$ cat src/rtl/ifmap_window_gen_pkg.sv
`default_nettype none
// ============================================================================
// Module      : ifmap_window_gen_pkg
// Description : Shared constants for the 3x3 ifmap window generator and the
//               PE tensor. Both sides pack a 3x3 window into bytes using the
//               same byte index k = 3*r + c (r=0 top/oldest row, c=0
//               leftmost/oldest column).
// Contents    : DATA_W, KERNEL_DIM, WIN_W, win_byte_idx()
// Revision    : 1.0 - initial release
// ============================================================================
package ifmap_window_gen_pkg;

  localparam int DATA_W     = 8;
  localparam int KERNEL_DIM = 3;
  localparam int WIN_W      = KERNEL_DIM * KERNEL_DIM * DATA_W;

  // Byte slot of window element (r, c) inside the packed operand.
  function automatic int win_byte_idx(input int r, input int c);
    return KERNEL_DIM * r + c;
  endfunction

endpackage : ifmap_window_gen_pkg
`default_nettype wire

$ cat src/rtl/ifmap_window_gen_line_buffer.sv
`default_nettype none
// ============================================================================
// Module      : ifmap_window_gen_line_buffer
// Description : DEPTH-deep shift FIFO. Each enabled edge shifts data_i in at
//               the head; tap_o is the element shifted in DEPTH enables ago,
//               i.e. the pixel one image row above when DEPTH = image width.
//               Storage is deliberately not reset.
// Ports       : clk        - clock
//               shift_en_i - shift one element in this edge
//               data_i     - element shifted in
//               tap_o      - oldest element (registered storage output)
// Revision    : 1.0 - initial release
// ============================================================================
module ifmap_window_gen_line_buffer #(
  parameter int DEPTH  = 8,
  parameter int DATA_W = ifmap_window_gen_pkg::DATA_W
) (
  input  logic              clk,
  input  logic              shift_en_i,
  input  logic [DATA_W-1:0] data_i,
  output logic [DATA_W-1:0] tap_o
);

  logic [DATA_W-1:0] mem_q [DEPTH];

  always_ff @(posedge clk) begin
    if (shift_en_i) begin
      mem_q[0] <= data_i;
      for (int i = 1; i < DEPTH; i++) begin
        mem_q[i] <= mem_q[i-1];
      end
    end
  end

  assign tap_o = mem_q[DEPTH-1];

endmodule : ifmap_window_gen_line_buffer
`default_nettype wire

$ cat src/rtl/ifmap_window_gen.sv
`default_nettype none
// ============================================================================
// Module      : ifmap_window_gen
// Description : Streaming 3x3 sliding-window generator. Accepts one raster-
//               order pixel per cycle, keeps two line buffers and a 3x3
//               window register, and emits one packed window for every
//               pixel position with row >= 2 and col >= 2.
// Ports       : clk        - clock
//               rst        - asynchronous reset, active low
//               pix_valid  - pixel_in valid
//               pix_ready  - generator accepts a pixel this cycle
//               pixel_in   - raster-order pixel
//               win_valid  - ifmap holds an unconsumed window
//               win_ready  - downstream consumes the window this cycle
//               ifmap      - packed window, byte k = 3*r + c
//               frame_done - one-cycle pulse after last pixel is accepted
// Revision    : 1.0 - initial release
// ============================================================================
module ifmap_window_gen
  import ifmap_window_gen_pkg::*;
#(
  parameter int IMG_W  = 8,
  parameter int IMG_H  = 8,
  parameter int DATA_W = ifmap_window_gen_pkg::DATA_W
) (
  input  logic                                   clk,
  input  logic                                   rst,
  input  logic                                   pix_valid,
  output logic                                   pix_ready,
  input  logic [DATA_W-1:0]                      pixel_in,
  output logic                                   win_valid,
  input  logic                                   win_ready,
  output logic [KERNEL_DIM*KERNEL_DIM*DATA_W-1:0] ifmap,
  output logic                                   frame_done
);

  localparam int WIN_BITS = KERNEL_DIM * KERNEL_DIM * DATA_W;
  localparam int COL_W    = $clog2(IMG_W);
  localparam int ROW_W    = $clog2(IMG_H);

  localparam logic [COL_W-1:0] COL_LAST = COL_W'(IMG_W - 1);
  localparam logic [ROW_W-1:0] ROW_LAST = ROW_W'(IMG_H - 1);
  localparam logic [COL_W-1:0] COL_MIN  = COL_W'(KERNEL_DIM - 1);
  localparam logic [ROW_W-1:0] ROW_MIN  = ROW_W'(KERNEL_DIM - 1);

  logic [COL_W-1:0]    col_q, col_d;
  logic [ROW_W-1:0]    row_q, row_d;
  logic [DATA_W-1:0]   win_q [KERNEL_DIM][KERNEL_DIM];
  logic [DATA_W-1:0]   win_d [KERNEL_DIM][KERNEL_DIM];
  logic [WIN_BITS-1:0] ifmap_q, ifmap_d;
  logic                win_valid_q, win_valid_d;
  logic                frame_done_q, frame_done_d;

  logic                accept;
  logic                emit;
  logic [DATA_W-1:0]   lb0_tap;
  logic [DATA_W-1:0]   lb1_tap;
  logic [DATA_W-1:0]   new_col [KERNEL_DIM];

  // Input stalls only while an unconsumed window is held.
  assign pix_ready = !win_valid_q || win_ready;
  assign accept    = pix_valid && pix_ready;

  // Row/col gating guarantees every emitted window lies entirely inside the
  // current frame, so stale line-buffer contents never reach ifmap.
  assign emit = accept && (row_q >= ROW_MIN) && (col_q >= COL_MIN);

  // lb0 tap is the pixel one row above, lb1 tap the pixel two rows above.
  ifmap_window_gen_line_buffer #(
    .DEPTH  (IMG_W),
    .DATA_W (DATA_W)
  ) u_lb0 (
    .clk        (clk),
    .shift_en_i (accept),
    .data_i     (pixel_in),
    .tap_o      (lb0_tap)
  );

  ifmap_window_gen_line_buffer #(
    .DEPTH  (IMG_W),
    .DATA_W (DATA_W)
  ) u_lb1 (
    .clk        (clk),
    .shift_en_i (accept),
    .data_i     (lb0_tap),
    .tap_o      (lb1_tap)
  );

  // Incoming right column: oldest row at r=0.
  assign new_col[0] = lb1_tap;
  assign new_col[1] = lb0_tap;
  assign new_col[2] = pixel_in;

  always_comb begin
    col_d        = col_q;
    row_d        = row_q;
    win_d        = win_q;
    ifmap_d      = ifmap_q;
    frame_done_d = 1'b0;
    win_valid_d  = win_valid_q;

    if (accept) begin
      for (int r = 0; r < KERNEL_DIM; r++) begin
        for (int c = 0; c < KERNEL_DIM - 1; c++) begin
          win_d[r][c] = win_q[r][c+1];
        end
        win_d[r][KERNEL_DIM-1] = new_col[r];
      end

      if (col_q == COL_LAST) begin
        col_d = '0;
        if (row_q == ROW_LAST) begin
          row_d        = '0;
          frame_done_d = 1'b1;
        end else begin
          row_d = row_q + 1'b1;
        end
      end else begin
        col_d = col_q + 1'b1;
      end
    end

    // A new window takes priority over consumption of the current one.
    if (emit) begin
      win_valid_d = 1'b1;
      for (int r = 0; r < KERNEL_DIM; r++) begin
        for (int c = 0; c < KERNEL_DIM; c++) begin
          ifmap_d[win_byte_idx(r, c)*DATA_W +: DATA_W] = win_d[r][c];
        end
      end
    end else if (win_ready) begin
      win_valid_d = 1'b0;
    end
  end

  always_ff @(posedge clk or negedge rst) begin
    if (!rst) begin
      col_q        <= '0;
      row_q        <= '0;
      ifmap_q      <= '0;
      win_valid_q  <= 1'b0;
      frame_done_q <= 1'b0;
      for (int r = 0; r < KERNEL_DIM; r++) begin
        for (int c = 0; c < KERNEL_DIM; c++) begin
          win_q[r][c] <= '0;
        end
      end
    end else begin
      col_q        <= col_d;
      row_q        <= row_d;
      ifmap_q      <= ifmap_d;
      win_valid_q  <= win_valid_d;
      frame_done_q <= frame_done_d;
      win_q        <= win_d;
    end
  end

  assign ifmap      = ifmap_q;
  assign win_valid  = win_valid_q;
  assign frame_done = frame_done_q;

endmodule : ifmap_window_gen
`default_nettype wire

$ cat config.mk
export PLATFORM = asap7
export DESIGN_NAME = ifmap_window_gen
export DESIGN_NICKNAME = d
export VERILOG_FILES = /design/src/rtl/ifmap_window_gen_pkg.sv /design/src/rtl/ifmap_window_gen_line_buffer.sv /design/src/rtl/ifmap_window_gen.sv
export SDC_FILE = /design/constraint.sdc
export NUM_CORES = 1
export LEC_CHECK = 0
export BUFFER_PORTS_ARGS = -buffer_cell BUFx2_ASAP7_75t_R
export CORE_UTILIZATION = 60
export CORNER = BC
export DETAILED_ROUTE_END_ITERATION = 16
export GPL_TIMING_DRIVEN = 0
export PLACE_DENSITY = 0.8
export SYNTH_ARGS = -nofsm -noshare
export SYNTH_HDL_FRONTEND = slang
export SYNTH_HIERARCHICAL = 1
export SYNTH_MINIMUM_KEEP_SIZE = 0
export SYNTH_SLANG_ARGS = --single-unit
$ cat constraint.sdc
# times in ps, capacitances in fF
create_clock -name clk -period 260 [get_ports clk]
set_clock_uncertainty 5 [all_clocks]
set_input_delay 39 -clock clk [delete_from_list [all_inputs] [get_ports clk]]
set_output_delay 39 -clock clk [all_outputs]
set_load 0.5 [all_outputs]
== Word level (Yosys, flattened, before mapping) ==
Memories as Yosys holds them, arrays and structs flattened.
Cells that the tools add are included.

* Add/sub/neg operators: 2
* Order comparisons: 2
* Equality and inequality tests: 2
* Mux-type cells: 10
* Reduce and logical (&&, ||, !) cells: 7

{| class="wikitable"
|+ Operators with widths
! operator !! count
|-
| $mux 72 || 1
|-
| $mux 1 || 7
|-
| $add 3x1->3 const B || 2
|-
| $eq 3x3->1 const B || 2
|-
| $ge 3x2->1 const B || 2
|-
| $mux 3 || 2
|-
| $logic_and 1x1->1 || 3
|-
| $reduce_and 2->1 || 1
|-
| $reduce_bool 2->1 || 1
|-
| $logic_not 1->1 || 1
|-
| $logic_or 1x1->1 || 1
|}

* Bits in registers: 152
* Memory bits (writable): 128
* Output and inout port bits: 75
* Memories kept: 2

{| class="wikitable"
|+ Memories
! name !! depth !! width !! rd ports !! clocked after memory_dff !! wr ports !! RTL line !! RTL
|-
| u_lb0.mem_q || 8 || 8 || 8 || 0 || 8 || ifmap_window_gen_line_buffer.sv:24 || <nowiki>logic [DATA_W-1:0] mem_q [DEPTH];</nowiki>
|-
| u_lb1.mem_q || 8 || 8 || 8 || 0 || 8 || ifmap_window_gen_line_buffer.sv:24 ||
|}

== Logic depth before layout (Yosys ltp) ==
Gate-level depths: netlist of the first run.

* Word-level depth: 6
* Gate-level depth with buffers: 8
* Mapped depth without buffers: 4

== Modules after synthesis ==
Netlist of the first run, hierarchy kept.

{| class="wikitable"
|+ Modules (own cells, without submodules)
! module !! instances !! cells each !! area each (um2)
|-
| ifmap_window_gen || 1 || 501 || 80.380
|-
| ifmap_window_gen_line_buffer || 2 || 270 || 35.371
|}

== Worst setup path before layout of the first run ==
No wires, ideal clock.

* Path kind: flip-flop to flip-flop
* From: register win_valid_q, in the netlist win_valid
* To: memory u_lb0.mem_q[1][2], in the netlist u_lb0/mem_q[0][10]
* Library setup time: 15.0 ps
* Arrival time: 193.2 ps
* Data required time: 240.0 ps
* Slack: 46.8 ps
* Stages on the path, launching flop included: 9
* Buffers on the path: 4
* Period minus slack after synthesis: 213.2 ps
* Cells stage by stage: DFFASRHQNx1 -> OAI21x1 -> INVx2 -> BUFx3 -> BUFx4f -> BUFx6f -> BUFx6f -> NAND2x1 -> OA21x2

{| class="wikitable"
|+ RTL lines
! item !! RTL line !! RTL
|-
| start: declaration || ifmap_window_gen.sv:51 || <nowiki>logic win_valid_q, win_valid_d;</nowiki>
|-
| start signal: assignment || ifmap_window_gen.sv:152 || <nowiki>win_valid_q <= win_valid_d;</nowiki>
|-
| end: declaration || ifmap_window_gen_line_buffer.sv:24 ||
|}

==> flow_summary.html, run 1 <==
<table>
<tr><th>Metric</th><th>Value</th></tr>
<tr><th colspan="2">Critical path</th></tr>
<tr><td>Signal arrival time at the worst endpoint</td><td>between 300 and 400 ps</td></tr>
<tr><td>Crit-path max FO</td><td>10</td></tr>
<tr><td>CP startpoint kind</td><td>register</td></tr>
<tr><td>Stages on worst setup path</td><td>8</td></tr>
<tr><td>Category of cells accounting for the largest share of critical-path delay</td><td>buffers and inverters</td></tr>
<tr><td>R2R depth</td><td>8</td></tr>
<tr><td>Kind of end point of the critical path</td><td>register</td></tr>
<tr><td>Classification of the worst setup path</td><td>reg -&gt; reg</td></tr>
<tr><td>Required time reported for the critical path endpoint</td><td>318 ps</td></tr>
<tr><td>Standard cell with the maximum stage delay on the critical path</td><td>DFFASRHQNx1</td></tr>
<tr><td>Sequence of cells on the critical path</td><td>OAI21x1 -&gt; INVx2 -&gt; BUFx3 -&gt; BUFx4f -&gt; BUFx6f -&gt; BUFx6f -&gt; NAND2x1 -&gt; OA21x2</td></tr>
<tr><td>WP buf/inv</td><td>5</td></tr>
<tr><td>Peak per-stage delay on the critical path</td><td>48 ps</td></tr>
<tr><td>Critical path's most frequent cell</td><td>BUFx6f</td></tr>
<tr><th colspan="2">Timing</th></tr>
<tr><td>Max Clk Rate</td><td>4020 MHz</td></tr>
<tr><td>Final critical path time including I/O delays and setup</td><td>around 250 ps</td></tr>
<tr><td>Unrepaired setup endpoints after global routing</td><td>false</td></tr>
<tr><td>Max-Slew Margin vs Limit</td><td>72.1%</td></tr>
<tr><td>Transition time at the pin with the least slew margin</td><td>roughly 90 ps</td></tr>
<tr><td>Final max-slew violation count</td><td>0</td></tr>
<tr><td>Total negative slack</td><td>0 ps</td></tr>
<tr><td>Final setup violation count</td><td>0</td></tr>
<tr><td>Share of the clock period used by the worst path after layout</td><td>95.8%</td></tr>
<tr><td>Final-report hold violation count</td><td>0</td></tr>
<tr><th colspan="2">Synth</th></tr>
<tr><td>Area fraction of the dominant cell type after synthesis</td><td>32.1%</td></tr>
<tr><td>Adder-cell share of the synthesized area</td><td>0%</td></tr>
<tr><td>Xor/xnor share of the synthesized area</td><td>0.425%</td></tr>
<tr><td>Combined area of all synthesized cells</td><td>between 150 and 200 µm²</td></tr>
<tr><td>Post-synthesis simple-gate area fraction</td><td>14.9%</td></tr>
<tr><td>Register bit total from synthesis</td><td>256</td></tr>
<tr><td>Distinct cell type count of the synthesized netlist</td><td>25</td></tr>
<tr><td>Synthesized area per cell</td><td>0.145 µm²</td></tr>
<tr><td>Share of the yosys chip area belonging to registers</td><td>around 57%</td></tr>
<tr><td>Most area-hungry cell type in the Yosys netlist</td><td>DFFASRHQNx1</td></tr>
<tr><td>Largest cells by area after synthesis</td><td>DFFASRHQNx1 (32%), DFFHQNx1 (25%), OA21x2 (9.1%), NAND2x1 (7.8%), AOI21x1 (5.6%)</td></tr>
<tr><td>Main combinational cell family by area after synthesis</td><td>compound AO/OA/AOI/OAI gates</td></tr>
<tr><td>Synth warn</td><td>34</td></tr>
<tr><td>Compound-gate portion of the synthesized area</td><td>between 15 and 20%</td></tr>
<tr><td>Number of standard cells after synthesis</td><td>around 1000</td></tr>
<tr><th colspan="2">Die</th></tr>
<tr><td>Total die area</td><td>319 µm²</td></tr>
<tr><td>FP Rows</td><td>58</td></tr>
<tr><td>Top-level port count</td><td>87</td></tr>
<tr><td>Initial core utilization</td><td>61.0%</td></tr>
<tr><td>Die Y-Extent</td><td>approximately 18 µm</td></tr>
<tr><td>Area of the placeable core</td><td>about 250 µm²</td></tr>
<tr><td>Width of the die</td><td>between 15 and 20 µm</td></tr>
<tr><th colspan="2">Drt</th></tr>
<tr><td>Detailed-route via count</td><td>9183</td></tr>
<tr><td>Final routed wire length divided by cell count</td><td>1.69 µm</td></tr>
<tr><td>DRC Markers</td><td>0</td></tr>
<tr><td>Vias per std cell</td><td>6.28</td></tr>
<tr><td>Final antenna-violating net count</td><td>0</td></tr>
<tr><td>Initial DRC count</td><td>~180</td></tr>
<tr><td>Iteration count of the initial detailed-routing pass</td><td>4</td></tr>
<tr><td>DRT Wirelength</td><td>2.47 mm</td></tr>
<tr><th colspan="2">CTS</th></tr>
<tr><td>CTS Hold Buffers Added</td><td>34</td></tr>
<tr><td>TritonCTS clock tree</td><td>built</td></tr>
<tr><td>PostCTS Resize Cnt</td><td>0</td></tr>
<tr><td>Clock Root Buffer</td><td>BUFx4</td></tr>
<tr><td>Cts bufs inserted</td><td>28</td></tr>
<tr><td>Clock network latency to the later pin of the worst-skew pair</td><td>74 ps</td></tr>
<tr><td>Buffer depth of the longest clock path</td><td>3</td></tr>
<tr><td>Maximum level of the CTS H-tree</td><td>1</td></tr>
<tr><td>Clock transition at path regs</td><td>14 ps</td></tr>
<tr><td>Number of setup buffers added after CTS</td><td>0</td></tr>
<tr><td>TritonCTS Sinks</td><td>256</td></tr>
<tr><th colspan="2">Power and ir drop</th></tr>
<tr><td>Highest ir drop seen on vdd</td><td>13.8 mV</td></tr>
<tr><td>Static Leak</td><td>98.7 nW</td></tr>
<tr><td>Switching fraction of total power</td><td>30.3%</td></tr>
<tr><td>Total Power Consumption</td><td>6.57 mW</td></tr>
<tr><td>Power Dens Cells</td><td>37000 mW/mm²</td></tr>
<tr><td>Net Switching</td><td>1.99 mW</td></tr>
<tr><td>Sequential power share</td><td>about 49%</td></tr>
<tr><td>Pint</td><td>between 4 and 5 mW</td></tr>
<tr><td>Combinational share of power</td><td>32.0%</td></tr>
<tr><td>Clock network fraction of design power</td><td>approximately a fifth</td></tr>
<tr><th colspan="2">GRT</th></tr>
<tr><td>Pin count of the biggest net entering global routing</td><td>64</td></tr>
<tr><td>GRT Util Overall</td><td>9.30%</td></tr>
<tr><td>Wire length of the first global-routing pass</td><td>between 4 and 5 mm</td></tr>
<tr><td>Total gr overflow</td><td>0</td></tr>
<tr><td>Vias in the first global route</td><td>8458</td></tr>
<tr><th colspan="2">Place</th></tr>
<tr><td>Port buffer count</td><td>86</td></tr>
<tr><td>Gp weighted congestion</td><td>0.576</td></tr>
<tr><td>Post-detail-place hpwl</td><td>1.76 mm</td></tr>
<tr><th colspan="2">Run status</th></tr>
<tr><td>Outcome</td><td>completed</td></tr>
<tr><th colspan="2">Flow run</th></tr>
<tr><td>Max Cap Viol</td><td>0</td></tr>
<tr><th colspan="2">Cells and area</th></tr>
<tr><td>Share of final-layout standard cells stronger than drive strength 1</td><td>31.8%</td></tr>
<tr><td>Antenna diode count</td><td>0</td></tr>
<tr><td>Core utilization of the finished layout</td><td>slightly above 70%</td></tr>
<tr><td>NumNets Final</td><td>between 1000 and 1500</td></tr>
<tr><td>Area added between synthesis and finish</td><td>17.7%</td></tr>
<tr><td>Commonest non-fill, non-tap cell in the layout</td><td>INVx1</td></tr>
<tr><td>Commonest cells after routing, fill and taps aside</td><td>INVx1 (187), BUFx2 (176), NAND2x1 (135), OA21x2 (135)</td></tr>
<tr><th colspan="2">Worst hold path</th></tr>
<tr><td>HP Class</td><td>in -&gt; async</td></tr>
</table>
==> sequential cells by signal (all words and copies together), names as in the netlist <==
signal and flops:
col_q 3, frame_done 1, ifmap 72, row_q 3
u_lb0/mem_q 64, u_lb1/mem_q 64, win_q 48, win_valid 1
==> worst paths after layout <==
kind	startpoint	to	slack [ps]
worst max-delay path	win_valid$_DFFE_PN0P_	u_lb1/mem_q[1][4]$_DFFE_PP_	11
worst min-delay path	rst	ifmap[68]$_DFFE_PN0P_	4
worst max register to register	win_valid$_DFFE_PN0P_	u_lb1/mem_q[1][4]$_DFFE_PP_	11
worst min register to register	win_q[57]$_DFF_PN0_	win_q[57]$_DFF_PN0_	34
max in group asynchronous	rst	ifmap[23]$_DFFE_PN0P_	182
min in group clk	pixel_in[7]	win_q[7]$_DFF_PN0_	4
==> power by group through the flow <==
stage	combinational, mW	sequential [mW]	clock (mW)
floorplan	1.68	3.17	0
global placement	2.05	3.23	0
detailed placement	2.08	3.23	0
CTS	2.11	3.19	1.29
global route	2.22	3.23	1.34
finish	2.11	3.19	1.28
==> metal layers <==
metal / share of wire [%] / wire length, µm / vias to the layer above / global-route usage [%]
M7: 0 / 0 / - / 0
M6: 0 / 0 / 0 / 0
M5: 3.0 / 74 / 0 / 2.20
M4: 8.4 / 207 / 93 / 1.96
M3: 50 / 1240 / 458 / 19.4
M2: 38 / 949 / 4987 / 22.1
M1: - / - / 3645 / -
==> kinds of logic (layout without fill, tap and decap cells) <==
| family | Yosys count | after routing |
|---|---|---|
| buffers and inverters | 270 | 449 |
| and+or+nand+nor | 257 | 257 |
| DFF | 256 | 256 |
| AOI/OAI and AO/OA | 253 | 253 |
| xor gates and xnor gates | 4 | 4 |
| other | 1 | 128 |
==> cell usage after synthesis <==
library cell,number
INVx1,187
NAND2x1,135
OA21x2,135
DFFASRHQNx1,128
DFFHQNx1,128
AND3x1,72
AOI21x1,72
BUFx2,47
AO21x1,41
AND2x2,26
BUFx3,18
NOR2x1,18
BUFx6f,14
BUFx4f,3
OAI21x1,3
XOR2x2,3
OR3x1,2
OR4x1,2
AO22x1,1
AOI22x1,1
INVx2,1
NAND2x2,1
OR2x2,1
TIEHIx1,1
XNOR2x2,1
==> final cells by class <==
cell class / count / area (µm²)
buffer: 82 / 7.39
clock buffer: 49 / 7.81
sequential: 256 / 85.8
clock inverter: 3 / 0.175
multi-input combinational: 514 / 49.6
tie: 128 / 5.60
fill: 1202 / 70.0
tap: 116 / 3.38
inverter: 188 / 8.24
timing repair buffer: 127 / 9.77
==> stage by stage <==
step | setup WS (ps) | cell area, µm² | cells | hold WS, ps
after detailed placement | 6.85 | 167 | 1372 | 33.9
final | 11.0 | 178 | 1463 | 4.34
after global placement | 9.13 | 166 | 1370 | 33.5
after CTS | 14.4 | 177 | 1458 | 0.0143
after global routing | 4.32 | 178 | 1463 | 0.0963
after floorplan | 46.8 | 157 | 1168 | 17.1
==> worst min-delay path: cells and delay by family <==
kind / cells / cell delay (ps)
buffers and inverters: 5 / 67
Power figures use the tool's default switching activity.
==> inputs of run 2 (changes only) <==
BUFFER_PORTS_ARGS = -buffer_cell BUFx3_ASAP7_75t_R   (was -buffer_cell BUFx2_ASAP7_75t_R)
==> flow_summary.html, run 2 (same netlist as run 1, synthesis figures left out) <==
<table>
<tr><th>Metric</th><th>Value</th></tr>
<tr><th colspan="2">Critical path</th></tr>
<tr><td>Signal arrival time at the worst endpoint</td><td>310 ps (+3 ps)</td></tr>
<tr><td>Required time reported for the critical path endpoint</td><td>319 ps (about the same)</td></tr>
<tr><td>CP startpoint kind</td><td>register</td></tr>
<tr><td>Classification of the worst setup path</td><td>reg -&gt; reg</td></tr>
<tr><td>Kind of end point of the critical path</td><td>register</td></tr>
<tr><td>Crit-path max FO</td><td>10 (unchanged)</td></tr>
<tr><td>R2R depth</td><td>8 (unchanged)</td></tr>
<tr><th colspan="2">Die</th></tr>
<tr><td>Die Y-Extent</td><td>17.9 µm (unchanged)</td></tr>
<tr><td>Top-level port count</td><td>87 (unchanged)</td></tr>
<tr><td>Width of the die</td><td>17.9 µm (unchanged)</td></tr>
<tr><td>Initial core utilization</td><td>61.0% (unchanged)</td></tr>
<tr><td>Total die area</td><td>319 µm² (unchanged)</td></tr>
<tr><td>FP Rows</td><td>58 (unchanged)</td></tr>
<tr><td>Area of the placeable core</td><td>248 µm² (unchanged)</td></tr>
<tr><th colspan="2">Drt</th></tr>
<tr><td>Vias per std cell</td><td>6.32 (+0.64%)</td></tr>
<tr><td>DRT Wirelength</td><td>2.54 mm (+2.9%)</td></tr>
<tr><td>Total length of routed M3 wires</td><td>1.29 mm (+4.2%)</td></tr>
<tr><td>DRC Markers</td><td>0 (unchanged)</td></tr>
<tr><td>Iteration count of the initial detailed-routing pass</td><td>4 (unchanged)</td></tr>
<tr><td>M2 WL</td><td>980 µm (+3.3%)</td></tr>
<tr><td>Initial DRC count</td><td>146 (-20%)</td></tr>
<tr><td>Top metal layer carrying routed signals</td><td>M5</td></tr>
<tr><td>Final routed wire length divided by cell count</td><td>1.74 µm (+2.9%)</td></tr>
<tr><td>Final antenna-violating net count</td><td>0 (unchanged)</td></tr>
<tr><td>Wire length on M4</td><td>203 µm (-1.9%)</td></tr>
<tr><td>Detailed-route via count</td><td>9242 (+0.64%)</td></tr>
<tr><th colspan="2">Cells and area</th></tr>
<tr><td>Fill cell instance count of the final layout</td><td>1187 (-1.2%)</td></tr>
<tr><td>Commonest cells after routing, fill and taps aside</td><td>INVx1 (188), NAND2x1 (135), OA21x2 (135)</td></tr>
<tr><td>Area added between synthesis and finish</td><td>18.2%</td></tr>
<tr><td>Area taken by flip-flops and latches</td><td>85.8 µm² (unchanged)</td></tr>
<tr><td>Commonest non-fill, non-tap cell in the layout</td><td>INVx1</td></tr>
<tr><td>Total area of multi-input combinational cells</td><td>49.6 µm² (unchanged)</td></tr>
<tr><td>Number of flip-flops in the largest register</td><td>72 (unchanged)</td></tr>
<tr><td>Antenna diode count</td><td>0 (unchanged)</td></tr>
<tr><td>Share of final-layout standard cells stronger than drive strength 1</td><td>31.8% (-0.074 points)</td></tr>
<tr><td>NumNets Final</td><td>1338 (+0.075%)</td></tr>
<tr><td>Final non-filler cell area</td><td>179 µm² (+0.48%)</td></tr>
<tr><th colspan="2">Worst hold path</th></tr>
<tr><td>Worst Hold Path Cells</td><td>5</td></tr>
<tr><td>HP Class</td><td>in -&gt; reg</td></tr>
<tr><th colspan="2">CTS</th></tr>
<tr><td>Clock network latency to the later pin of the worst-skew pair</td><td>73 ps (about the same)</td></tr>
<tr><td>Number of setup buffers added after CTS</td><td>0 (unchanged)</td></tr>
<tr><td>Cts bufs inserted</td><td>28 (unchanged)</td></tr>
<tr><td>TritonCTS Sinks</td><td>256 (unchanged)</td></tr>
<tr><td>Buffer depth of the longest clock path</td><td>3 (unchanged)</td></tr>
<tr><td>Maximum level of the CTS H-tree</td><td>1 (unchanged)</td></tr>
<tr><td>Clock transition at path regs</td><td>12 ps (-2 ps)</td></tr>
<tr><td>TritonCTS clock tree</td><td>built</td></tr>
<tr><td>Clock Root Buffer</td><td>BUFx4</td></tr>
<tr><th colspan="2">Flow run</th></tr>
<tr><td>Max Cap Viol</td><td>0 (unchanged)</td></tr>
<tr><th colspan="2">Timing</th></tr>
<tr><td>Final max-slew violation count</td><td>0 (unchanged)</td></tr>
<tr><td>Share of the clock period used by the worst path after layout</td><td>96.6% (+0.87 points)</td></tr>
<tr><td>Max-Slew Margin vs Limit</td><td>69.1% (-3.0 points)</td></tr>
<tr><td>Final setup violation count</td><td>0 (unchanged)</td></tr>
<tr><td>Max Clk Rate</td><td>3980 MHz (-0.90%)</td></tr>
<tr><td>Total negative slack</td><td>0 ps (unchanged)</td></tr>
<tr><td>Final critical path time including I/O delays and setup</td><td>251 ps (+2.26 ps)</td></tr>
<tr><td>Transition time at the pin with the least slew margin</td><td>98.9 ps (+9.67 ps)</td></tr>
<tr><td>Final-report hold violation count</td><td>0 (unchanged)</td></tr>
<tr><td>Unrepaired setup endpoints after global routing</td><td>false</td></tr>
<tr><th colspan="2">GRT</th></tr>
<tr><td>GRT Util Overall</td><td>9.42% (+0.12 points)</td></tr>
<tr><td>Total gr overflow</td><td>0 (unchanged)</td></tr>
<tr><td>Vias in the first global route</td><td>8554 (+1.1%)</td></tr>
<tr><td>Wire length of the first global-routing pass</td><td>4.11 mm (+1.7%)</td></tr>
<tr><td>Pin count of the biggest net entering global routing</td><td>59 (-7.8%)</td></tr>
<tr><th colspan="2">Power and ir drop</th></tr>
<tr><td>Power Dens Cells</td><td>37000 mW/mm² (about the same)</td></tr>
<tr><td>Static Leak</td><td>101 nW (+2.2%)</td></tr>
<tr><td>Highest ir drop seen on vdd</td><td>15.0 mV (+9.1%)</td></tr>
<tr><th colspan="2">Place</th></tr>
<tr><td>Port buffer count</td><td>86 (unchanged)</td></tr>
<tr><td>Placed Area</td><td>168 µm² (+0.74%)</td></tr>
<tr><td>Gp weighted congestion</td><td>0.578 (+0.45%)</td></tr>
<tr><td>Post-detail-place hpwl</td><td>1.82 mm (+3.2%)</td></tr>
<tr><th colspan="2">Run status</th></tr>
<tr><td>Outcome</td><td>completed</td></tr>
</table>
## run 2: cell types whose count changed in the layout (fill, tap and decap cells not counted), sizes merged
cell / delta
INV: +3
BUF: -3
## run 2: critical path: stages (launching register included)
cell and delay (ps):
DFFASRHQNx1 48, OAI21x1 32, INVx2 26, BUFx3 28
BUFx4f 21, BUFx6f 19, BUFx6f 20, NAND2x1 11
OA21x2 16
## run 2: worst paths after layout
check,start,to,slack (ps)
setup / recovery,win_valid$_DFFE_PN0P_,u_lb1/mem_q[1][4]$_DFFE_PP_,9
hold / removal,win_ready,win_valid$_DFFE_PN0P_,6
setup reg to reg,win_valid$_DFFE_PN0P_,u_lb1/mem_q[1][4]$_DFFE_PP_,9
hold reg to reg,win_q[10]$_DFF_PN0_,win_q[10]$_DFF_PN0_,34
max in group asynchronous,rst,ifmap[57]$_DFFE_PN0P_,193
min in group asynchronous,rst,ifmap[67]$_DFFE_PN0P_,7
## run 2: metrics by stage
step / hold slack, ps / worst slack (ps) / utilization, % / power [mW] / instances
2_1_floorplan: 17.1 / 46.8 / - / 4.85 / 1168
3_3_place_gp: 33.5 / 10.8 / 67.6 / 5.36 / 1370
3_5_place_dp: 34.1 / 9.89 / 67.9 / 5.40 / 1372
4_1_cts: 0.235 / 14.9 / 72.0 / 6.62 / 1458
5_1_grt: 1.44 / 3.58 / 72.1 / 6.81 / 1463
6_report: 5.72 / 8.72 / 72.1 / 6.61 / 1463
## run 2: report_power, final
part,internal [mW],switching [mW]
sequential,2.68,0.508
combinational,1.21,0.987
clock,0.704,0.518
## run 2: layout make-up
class / instances / area share (%)
tie: 128 / 3.13
tap: 116 / 1.89
clock inverter: 6 / 0.212
clock buffer: 45 / 4.00
timing repair buffer: 128 / 6.20
buffer: 82 / 4.14
multi-input combinational: 514 / 27.8
sequential: 256 / 48.0
inverter: 188 / 4.61
## run 2: routing by layer
metal | global-route usage (%) | vias up
M4 | 1.89 | 91
M1 | - | 3646
M3 | 19.9 | 455
M5 | 2.00 | 0
M2 | 22.3 | 5050
M7 | 0 | -
M6 | 0 | 0
## run 2: repair_timing
action,in CTS,in global routing
resized for setup,0,0
endpoints found under the hold margin,54,5
endpoints found under the setup margin,0,0
hold buffers,35,5
